### src/rtl/id_stage_pipe.sv
// Instruction-decode stage: field decode, condition check, 16-entry register file
// with optional write-back bypass, and the ID/EXE pipeline register.
module id_stage_pipe #(
   parameter int DATA_W        = 32,
   parameter int PC_W          = 32,
   parameter int WB_BYPASS     = 1,
   parameter int RF_INIT_INDEX = 1
) (
   input  logic              clk,
   input  logic              rst,
   input  logic              if_valid,
   input  logic [PC_W-1:0]   if_pc,
   input  logic [31:0]       if_instr,
   input  logic              hazard,
   input  logic              flush,
   input  logic [3:0]        status,
   input  logic              wb_en,
   input  logic [3:0]        wb_dest,
   input  logic [DATA_W-1:0] wb_value,
   output logic              id_ready,
   output logic [3:0]        src1,
   output logic [3:0]        src2,
   output logic              two_src,
   output logic              ex_valid,
   output logic [PC_W-1:0]   ex_pc,
   output logic [3:0]        ex_cmd,
   output logic              ex_mem_r,
   output logic              ex_mem_w,
   output logic              ex_wb_en,
   output logic              ex_b,
   output logic              ex_s,
   output logic [DATA_W-1:0] ex_rn_val,
   output logic [DATA_W-1:0] ex_rm_val,
   output logic              ex_imm,
   output logic [11:0]       ex_shift_op,
   output logic [23:0]       ex_simm24,
   output logic [3:0]        ex_dest,
   output logic [3:0]        ex_src1,
   output logic [3:0]        ex_src2
);

   typedef struct packed {
      logic              valid;
      logic [PC_W-1:0]   pc;
      logic [3:0]        cmd;
      logic              mem_r;
      logic              mem_w;
      logic              wb_en;
      logic              b;
      logic              s;
      logic [DATA_W-1:0] rn_val;
      logic [DATA_W-1:0] rm_val;
      logic              imm;
      logic [11:0]       shift_op;
      logic [23:0]       simm24;
      logic [3:0]        dest;
      logic [3:0]        src1;
      logic [3:0]        src2;
   } ex_t;

   logic [3:0] cond;
   logic [1:0] mode;
   logic       imm_bit;
   logic [3:0] opcode;
   logic       s_bit;
   logic [3:0] rn;
   logic [3:0] rd;
   logic [3:0] rm;

   assign cond    = if_instr[31:28];
   assign mode    = if_instr[27:26];
   assign imm_bit = if_instr[25];
   assign opcode  = if_instr[24:21];
   assign s_bit   = if_instr[20];
   assign rn      = if_instr[19:16];
   assign rd      = if_instr[15:12];
   assign rm      = if_instr[3:0];

   logic [3:0] dec_cmd;
   logic       dec_mem_r;
   logic       dec_mem_w;
   logic       dec_wb_en;
   logic       dec_b;
   logic       dec_s;

   always_comb begin
      dec_cmd   = 4'b0000;
      dec_mem_r = 1'b0;
      dec_mem_w = 1'b0;
      dec_wb_en = 1'b0;
      dec_b     = 1'b0;
      dec_s     = 1'b0;
      case (mode)
         2'b00: begin
            dec_wb_en = 1'b1;
            dec_s     = s_bit;
            case (opcode)
               4'b1101: dec_cmd = 4'b0001;
               4'b1111: dec_cmd = 4'b1001;
               4'b0100: dec_cmd = 4'b0010;
               4'b0101: dec_cmd = 4'b0011;
               4'b0010: dec_cmd = 4'b0100;
               4'b0110: dec_cmd = 4'b0101;
               4'b0000: dec_cmd = 4'b0110;
               4'b1100: dec_cmd = 4'b0111;
               4'b0001: dec_cmd = 4'b1000;
               4'b1010: begin
                  dec_cmd   = 4'b0100;
                  dec_wb_en = 1'b0;
                  dec_s     = 1'b1;
               end
               4'b1000: begin
                  dec_cmd   = 4'b0110;
                  dec_wb_en = 1'b0;
                  dec_s     = 1'b1;
               end
               default: begin
                  dec_wb_en = 1'b0;
                  dec_s     = 1'b0;
               end
            endcase
         end
         2'b01: begin
            dec_cmd   = 4'b0010;
            dec_mem_r = s_bit;
            dec_wb_en = s_bit;
            dec_mem_w = ~s_bit;
         end
         2'b10: dec_b = 1'b1;
         default: ;
      endcase
   end

   logic flag_n, flag_z, flag_c, flag_v;
   logic cond_ok;
   assign {flag_n, flag_z, flag_c, flag_v} = status;

   always_comb begin
      cond_ok = 1'b0;
      case (cond)
         4'b0000: cond_ok = flag_z;
         4'b0001: cond_ok = ~flag_z;
         4'b0010: cond_ok = flag_c;
         4'b0011: cond_ok = ~flag_c;
         4'b0100: cond_ok = flag_n;
         4'b0101: cond_ok = ~flag_n;
         4'b0110: cond_ok = flag_v;
         4'b0111: cond_ok = ~flag_v;
         4'b1000: cond_ok = flag_c & ~flag_z;
         4'b1001: cond_ok = ~flag_c | flag_z;
         4'b1010: cond_ok = (flag_n == flag_v);
         4'b1011: cond_ok = (flag_n != flag_v);
         4'b1100: cond_ok = ~flag_z & (flag_n == flag_v);
         4'b1101: cond_ok = flag_z | (flag_n != flag_v);
         4'b1110: cond_ok = 1'b1;
         default: cond_ok = 1'b0;
      endcase
   end

   assign id_ready = ~hazard;
   assign src1     = rn;
   assign src2     = dec_mem_w ? rd : rm;
   assign two_src  = ~imm_bit | dec_mem_w;

   // One flop word per register so each can carry its own reset value.
   logic [DATA_W-1:0] rf_word [16];

   for (genvar gi = 0; gi < 16; gi++) begin : g_rf
      localparam logic [DATA_W-1:0] INIT_VAL = (RF_INIT_INDEX != 0) ? DATA_W'(gi) : '0;
      logic [DATA_W-1:0] word_reg;
      always_ff @(posedge clk) begin
         if (rst)
            word_reg <= INIT_VAL;
         else if (wb_en && (wb_dest == 4'(gi)))
            word_reg <= wb_value;
      end
      assign rf_word[gi] = word_reg;
   end

   logic [DATA_W-1:0] rd1_val;
   logic [DATA_W-1:0] rd2_val;
   assign rd1_val = ((WB_BYPASS != 0) && wb_en && (wb_dest == src1)) ? wb_value : rf_word[src1];
   assign rd2_val = ((WB_BYPASS != 0) && wb_en && (wb_dest == src2)) ? wb_value : rf_word[src2];

   ex_t ex_reg;
   ex_t ex_next;

   // Flush, hazard and an empty slot all collapse to the same all-zero bubble.
   always_comb begin
      ex_next = '0;
      if (!flush && !hazard && if_valid) begin
         ex_next.valid    = 1'b1;
         ex_next.pc       = if_pc;
         ex_next.cmd      = cond_ok ? dec_cmd : 4'b0000;
         ex_next.mem_r    = cond_ok & dec_mem_r;
         ex_next.mem_w    = cond_ok & dec_mem_w;
         ex_next.wb_en    = cond_ok & dec_wb_en;
         ex_next.b        = cond_ok & dec_b;
         ex_next.s        = cond_ok & dec_s;
         ex_next.rn_val   = rd1_val;
         ex_next.rm_val   = rd2_val;
         ex_next.imm      = imm_bit;
         ex_next.shift_op = if_instr[11:0];
         ex_next.simm24   = if_instr[23:0];
         ex_next.dest     = rd;
         ex_next.src1     = src1;
         ex_next.src2     = src2;
      end
   end

   always_ff @(posedge clk) begin
      if (rst)
         ex_reg <= '0;
      else
         ex_reg <= ex_next;
   end

   assign ex_valid    = ex_reg.valid;
   assign ex_pc       = ex_reg.pc;
   assign ex_cmd      = ex_reg.cmd;
   assign ex_mem_r    = ex_reg.mem_r;
   assign ex_mem_w    = ex_reg.mem_w;
   assign ex_wb_en    = ex_reg.wb_en;
   assign ex_b        = ex_reg.b;
   assign ex_s        = ex_reg.s;
   assign ex_rn_val   = ex_reg.rn_val;
   assign ex_rm_val   = ex_reg.rm_val;
   assign ex_imm      = ex_reg.imm;
   assign ex_shift_op = ex_reg.shift_op;
   assign ex_simm24   = ex_reg.simm24;
   assign ex_dest     = ex_reg.dest;
   assign ex_src1     = ex_reg.src1;
   assign ex_src2     = ex_reg.src2;

endmodule

### config.mk
export PLATFORM = ihp-sg13g2
export DESIGN_NAME = id_stage_pipe
export DESIGN_NICKNAME = d
export VERILOG_FILES = /design/src/rtl/id_stage_pipe.sv
export SDC_FILE = /design/constraint.sdc
export NUM_CORES = 2
export LEC_CHECK = 0
export ABC_AREA = 1
export BUFFER_PORTS_ARGS = -buffer_cell sg13g2_buf_4
export CAP_MARGIN = 15
export CORE_ASPECT_RATIO = 0.8
export CORE_MARGIN = 30
export CORE_UTILIZATION = 47
export CTS_CLUSTER_SIZE = 6
export DETAILED_ROUTE_END_ITERATION = 7
export PLACE_DENSITY_LB_ADDON = 0.3
export SLEW_MARGIN = 40
export SYNTH_ARGS = -nofsm -noshare
export SYNTH_HDL_FRONTEND = slang
export SYNTH_SLANG_ARGS = --single-unit
### constraint.sdc
create_clock -name clk -period 1.15 [get_ports clk]
set_input_delay 0.0575 -clock clk [delete_from_list [all_inputs] [get_ports clk]]
set_output_delay 0.0575 -clock clk [all_outputs]
set_load 0.1 [all_outputs]
# [After elaboration in Yosys (flattened, before gate mapping)]
# Cells that the tools add are included.
[totals] register_bits=667 latch_bits=0 mem_bits_rw=0 romBits=0 output_inout_bits=165 word_cells=153 n_memories=0
[op_classes] addsub=0 mul=0 div_mod_pow=0 magnitude_cmp=2 n_eq_ne=45 shift=0 mux=21 n_bitwise=21 reduce_logical=32
[op_table] op="$bmux 32 s4" n=2
[op_table] op="$mux 32" n=6
[op_table] op="$mux 155" n=1
[op_table] op="$eq 4x4->1 const B" n=20
[op_table] op="$eq 4x3->1 const B" n=11
[op_table] op="$pmux 4 s9" n=1
[op_table] op="$eq 4x2->1 const B" n=5
[op_table] op="$logic_and 1x1->1" n=20
[op_table] op="$pmux 1 s15" n=1
[op_table] op="$eq 4x1->1 const B" n=3
[op_table] op="$logic_not 4->1" n=3
[op_table] op="$ge 5x5->1 const B" n=2
[op_table] op="$not 4->5" n=2
[op_table] op="$not 1->1" n=9
[op_table] op="$reduce_or 9->1" n=1
[op_table] op="$eq 4x4->1" n=2
[op_table] op="$mux 4" n=2
[op_table] op="$pmux 4 s2" n=1
[op_table] op="$reduce_or 2->1" n=4
[op_table] op="$and 1x1->1" n=7
[op_table] op="$mux 1" n=5
[op_table] op="$pmux 1 s2" n=2
[op_table] op="$or 1x1->1" n=3
[op_table] op="$reduce_or 3->1" n=1
[op_table] op="6 further kinds" n=7

# [Longest topological paths before layout]
[logic_depth] word_depth=9 mapped_depth=18

# [Worst setup path after synthesis]
# No wires, ideal clock.
[synth_timing] kind="input -> register" startpoint="in if_instr[27]" endpoint="reg ex_reg, in the netlist ex_rm_val[25]" setup_time_ns=0.118 arrival_time_ns=1.195 required_time_ns=1.032 slack_ns=-0.163 path_stages=15 n_path_buf=6 cell_sequence="buf_4 nor2_2 nand2_2 buf_8 nand2_1 nand2_1 buf_8 buf_8 buf_8 buf_4 nand3_1 nand3_1 nand3_1 nor2b_1 nor2b_2"
[synth_via] elab_chain_len=8 elab_cells_between_ends=10
[synth_rtl] item="from (decl)" line="13" text="input logic [31:0] if_instr,"
[synth_rtl] item="$eq 2x1->1 *" line="93" text="case (mode)"
[synth_rtl] item="$mux 1 *" line="93"
[synth_rtl] item="$mux 4 *" line="162" text="assign src2 = dec_mem_w ? rd : rm;"
[synth_rtl] item="via src2[1]" line="22" text="output logic [3:0] src2,"
[synth_rtl] item="$not 4->5 (not written as such)" line="183" text="assign rd2_val = ((WB_BYPASS != 0) && wb_en && (wb_dest == src2)) ? wb_value : rf_word[src2];"
[synth_rtl] item="$bmux 32 s4" line="183"
[synth_rtl] item="$mux 32 (not written as such) (2 in a row)" line="183"
[synth_rtl] item="$mux 32 *" line="183"
[synth_rtl] item="to (signal assigned)" line="215" text="ex_reg <= ex_next;"
[synth_rtl] item="to (decl)" line="185" text="ex_t ex_reg;"
# The timed path passes the listed nets; every way through them passes the cells marked *. The select of a mux whose other input is x is not followed.
# A chain may end at the register's enable or synchronous reset.

# [Worst setup path after layout]
[layout_timing] startpoint="in if_instr[26]" endpoint="reg ex_reg, in the netlist ex_rm_val[5]"
[layout_via] elab_chain_len=8 elab_cells_between_ends=10
[layout_rtl] item="$eq 2x1->1 *" line="93"
[layout_rtl] item="$mux 1 *" line="93"
[layout_rtl] item="$mux 4 *" line="162"
[layout_rtl] item="$not 4->5 (not written as such)" line="183"
[layout_rtl] item="$bmux 32 s4" line="183"
[layout_rtl] item="$mux 32 (not written as such) (2 in a row)" line="183"
[layout_rtl] item="$mux 32 *" line="183"
# Every way passes the cells marked *; elsewhere a longest branch is shown, timed or not. The select of a mux whose other input is x is not followed.

==> out/qor.json <==
{
  "post-synth-top-area-cell": {"value": "dfrbpq_1"},
  "synth-seq-area-share": {"value": 0.471},
  "share_of_cells_above_drive_strength_1": {"value": 0.169},
  "worst_ir_drop_vdd": {"value": 26.8, "unit": "mV"},
  "syn-instance-count": {"value": 4868},
  "setup.worst_path.start_class": {"value": "input port"},
  "global_router_s_overall_resource_usage": {"value": 0.135},
  "cellPowerDensity": {"value": 674, "unit": "nW/um^2"},
  "violations": {"value": "fanout limit, setup timing"},
  "synth-main-ff-cell": {"value": "dfrbpq_1"},
  "synth_top_area_share": {"value": 0.471},
  "criticalPathCategory": {"value": "in -> reg"},
  "power_frac_seq": {"value": 0.499},
  "power.switching": {"value": 12200, "unit": "uW"},
  "fin_tns_setup": {"value": -2.26, "unit": "ns"},
  "pins_over_their_fanout_limit": {"value": 1},
  "drc": {"value": 0},
  "largest_register_ff_count": {"value": 512},
  "avgRoutedWirePerCell": {"value": 32.0, "unit": "um"},
  "grt_setup_unrepaired": {"value": "true"},
  "hold_class": {"value": "in -> reg"},
  "p_comb_frac": {"value": 0.114},
  "routed_wl": {"value": 208000, "unit": "um"},
  "chipHeight": {"value": 398, "unit": "um"},
  "yosys_register_bits": {"value": 647},
  "grt_pass1_wl": {"value": 300000, "unit": "um"},
  "ctsRootBufferMaster": {"value": "buf_16"},
  "well_tap_count": {"value": 0},
  "via_per_inst": {"value": 6.14},
  "worstPathMaxFanout": {"value": 8},
  "yosysMostFrequentCell": {"value": "a21oi_1"},
  "initial_utilization": {"value": 0.473},
  "internal_power": {"value": 50100, "unit": "uW"},
  "drt_iter0_markers": {"value": 2912},
  "die_area": {"value": 192000, "unit": "um^2"},
  "commonest_cells_in_the_synthesized_netlist": {"value": "a21oi_1, o21ai_1, nand2_1"},
  "number_of_buffers_inserted_during_clock_tree_synthesis": {"value": 125},
  "initial_antenna_violation_count": {"value": 0},
  "drt-pass1-iter-count": {"value": 6},
  "synth_area_per_cell": {"value": 13.8, "unit": "um^2"},
  "total_grt_overflow": {"value": 0},
  "status": {"value": "complete, but fails checks"},
  "via_count": {"value": 40100},
  "finalInstanceArea": {"value": 92400, "unit": "um^2"},
  "cts-root-to-sink-buffers": {"value": 3},
  "final_max_slew_viol_count": {"value": 0},
  "worstSetupEndpointType": {"value": "flop"},
  "yosys-top-cells-area": {"value": "dfrbpq_1, a21oi_1, o21ai_1, nand3_1, nand2_1"},
  "yosys.cell_types.count": {"value": 33},
  "fin_worst_hold_slack": {"value": 0.0937, "unit": "ns"},
  "final_period_minus_worst_setup_slack": {"value": 1.26, "unit": "ns"},
  "vias_in_the_first_global_route": {"value": 38000},
  "power_frac_clock": {"value": 0.388},
  "ys_warn_count": {"value": 1},
  "p_sw_frac": {"value": 0.196},
  "critPathRequiredTime": {"value": 1.39, "unit": "ns"},
  "multi_input_comb_area": {"value": 27700, "unit": "um^2"},
  "grt_start_max_net_pins": {"value": 17},
  "num_antenna_cells": {"value": 0},
  "floorplan.die.width": {"value": 483, "unit": "um"},
  "cap_viol_max_count": {"value": 0},
  "total_leakage_power": {"value": 3.86, "unit": "uW"},
  "cts-htree-levels": {"value": 4},
  "number_of_setup_violations_in_the_final_report": {"value": 36},
  "final_hold_viol_count": {"value": 0},
  "finalWeightedCongestion": {"value": 0.605},
  "final_core_util": {"value": 0.650},
  "flow.area_growth_from_synthesis": {"value": 37.5, "unit": "%"},
  "timing.slew.headroom": {"value": 0.885},
  "dp_worst_setup_slack": {"value": -0.523, "unit": "ns"},
  "clk-insertion-delay-late": {"value": 0.36, "unit": "ns"},
  "worst-slew-pin-transition": {"value": 0.289, "unit": "ns"},
  "worst_setup_hold_path_clk_slew": {"value": 0.02, "unit": "ns"},
  "arrival_worst_endpoint": {"value": 1.50, "unit": "ns"},
  "layout.filler_cells": {"value": 6993},
  "worst_clock_skew": {"value": 0.0102, "unit": "ns"},
  "postPlaceCellArea": {"value": 83700, "unit": "um^2"},
  "final.setup.worst_slack": {"value": -0.113, "unit": "ns"},
  "max_freq": {"value": 0.792, "unit": "GHz"},
  "design.final.nets": {"value": 6631},
  "cts_num_sinks": {"value": 647},
  "cts_tree": {"value": "built"},
  "period_utilization": {"value": 1.10},
  "sequential_standard_cell_area": {"value": 31700, "unit": "um^2"},
  "dpl.hpwl": {"value": 157000, "unit": "um"},
  "coreArea": {"value": 142000, "unit": "um^2"},
  "ioPinCount": {"value": 275},
  "number_of_rows_created_at_floorplan": {"value": 89},
  "io_buffers": {"value": 274},
  "drt.antenna.violating_nets": {"value": 0},
  "synth_area": {"value": 67200, "unit": "um^2"}
}
-- critical path, stage by stage --
cell and delay [ns]:
buf_16 0.06, inv_8 0.02, nor2_2 0.09, nand2_2 0.13, buf_8 0.11, nand2_2 0.04
nand2_2 0.12, buf_8 0.13, buf_16 0.08, nand2_2 0.03, nand3_1 0.14, nand3_1 0.11
nand3_1 0.21, nand2_2 0.08, nor2b_2 0.03, nor2b_1 0.05
-- final cells by class --
cell class | count | area share
sequential | 647 | 0.343
multi-input combinational | 3135 | 0.300
timing repair buffer | 1400 | 0.209
clock buffer | 129 | 0.0633
tie | 647 | 0.0508
inverter | 565 | 0.0341
clock inverter | 1 | 0.0000589
-- worst paths after layout --
kind	from	slack [ns]	cells past startpoint	end
worst min register to register	g_rf[1].word_reg[22]	0.30	2	g_rf[1].word_reg[22]
worst max-delay path	if_instr[26]	-0.11	16	ex_rm_val[5]
worst max register to register	g_rf[11].word_reg[5]	0	9	ex_rm_val[5]
worst min-delay path	rst	0.09	4	g_rf[15].word_reg[1]
-- per-layer routing --
metal   track usage  up-vias  wire, um
Metal5            0        -       676
Metal4      0.00511       97     14600
Metal3        0.239     2135    101000
Metal2        0.302    18500     92000
Metal1            -    19400         -
-- metrics by stage --
stage	cells	total power, uW
2_1_floorplan	5514	35000
3_3_place_gp	6243	37600
3_5_place_dp	6248	37700
4_1_cts	6480	61700
5_1_grt	6524	63600
6_report	6524	62300
-- cell usage in the layout (no fill, tap or decap), types with 58 or more instances in the layout --
cell type	instances
buf_4	401
nor2b_1	58
buf_16	163
buf_1	454
tiehi	647
buf_2	188
inv_1	552
o21ai_1	730
buf_8	227
a21oi_1	820
nand3_1	589
dlygate4sd3_1	96
dfrbpq_1	645
nand2_1	682
-- timing repair --
action                     in CTS  in global routing
setup buffers                   6                 45
resized for setup              18                108
setup endpoints to repair      22                 42
hold endpoints to repair      248                  0
hold buffers                   96                  0
pin swaps                       8                 50
-- power groups by stage --
| stage | combinational (uW) | sequential (uW) | clock, uW |
|---|---|---|---|
| 2_1_floorplan | 3470 | 31500 | 0 |
| 3_3_place_gp | 6270 | 31300 | 0 |
| 3_5_place_dp | 6360 | 31300 | 0 |
| 4_1_cts | 6660 | 31100 | 24000 |
| 5_1_grt | 7570 | 31100 | 25000 |
| 6_report | 7080 | 31100 | 24200 |
-- logic make-up after synthesis --
kind of cell / Yosys count / share of synthesized area
flip-flops: 647 / 0.471
buffers and inverters: 1085 / 0.120
XOR/XNOR: 6 / 0.00130
AO/OA/AOI/OAI: 1623 / 0.222
other: 1 / 0.000108
AND/OR/NAND/NOR: 1506 / 0.185
Note: power is estimated with default switching activity, not from simulation.
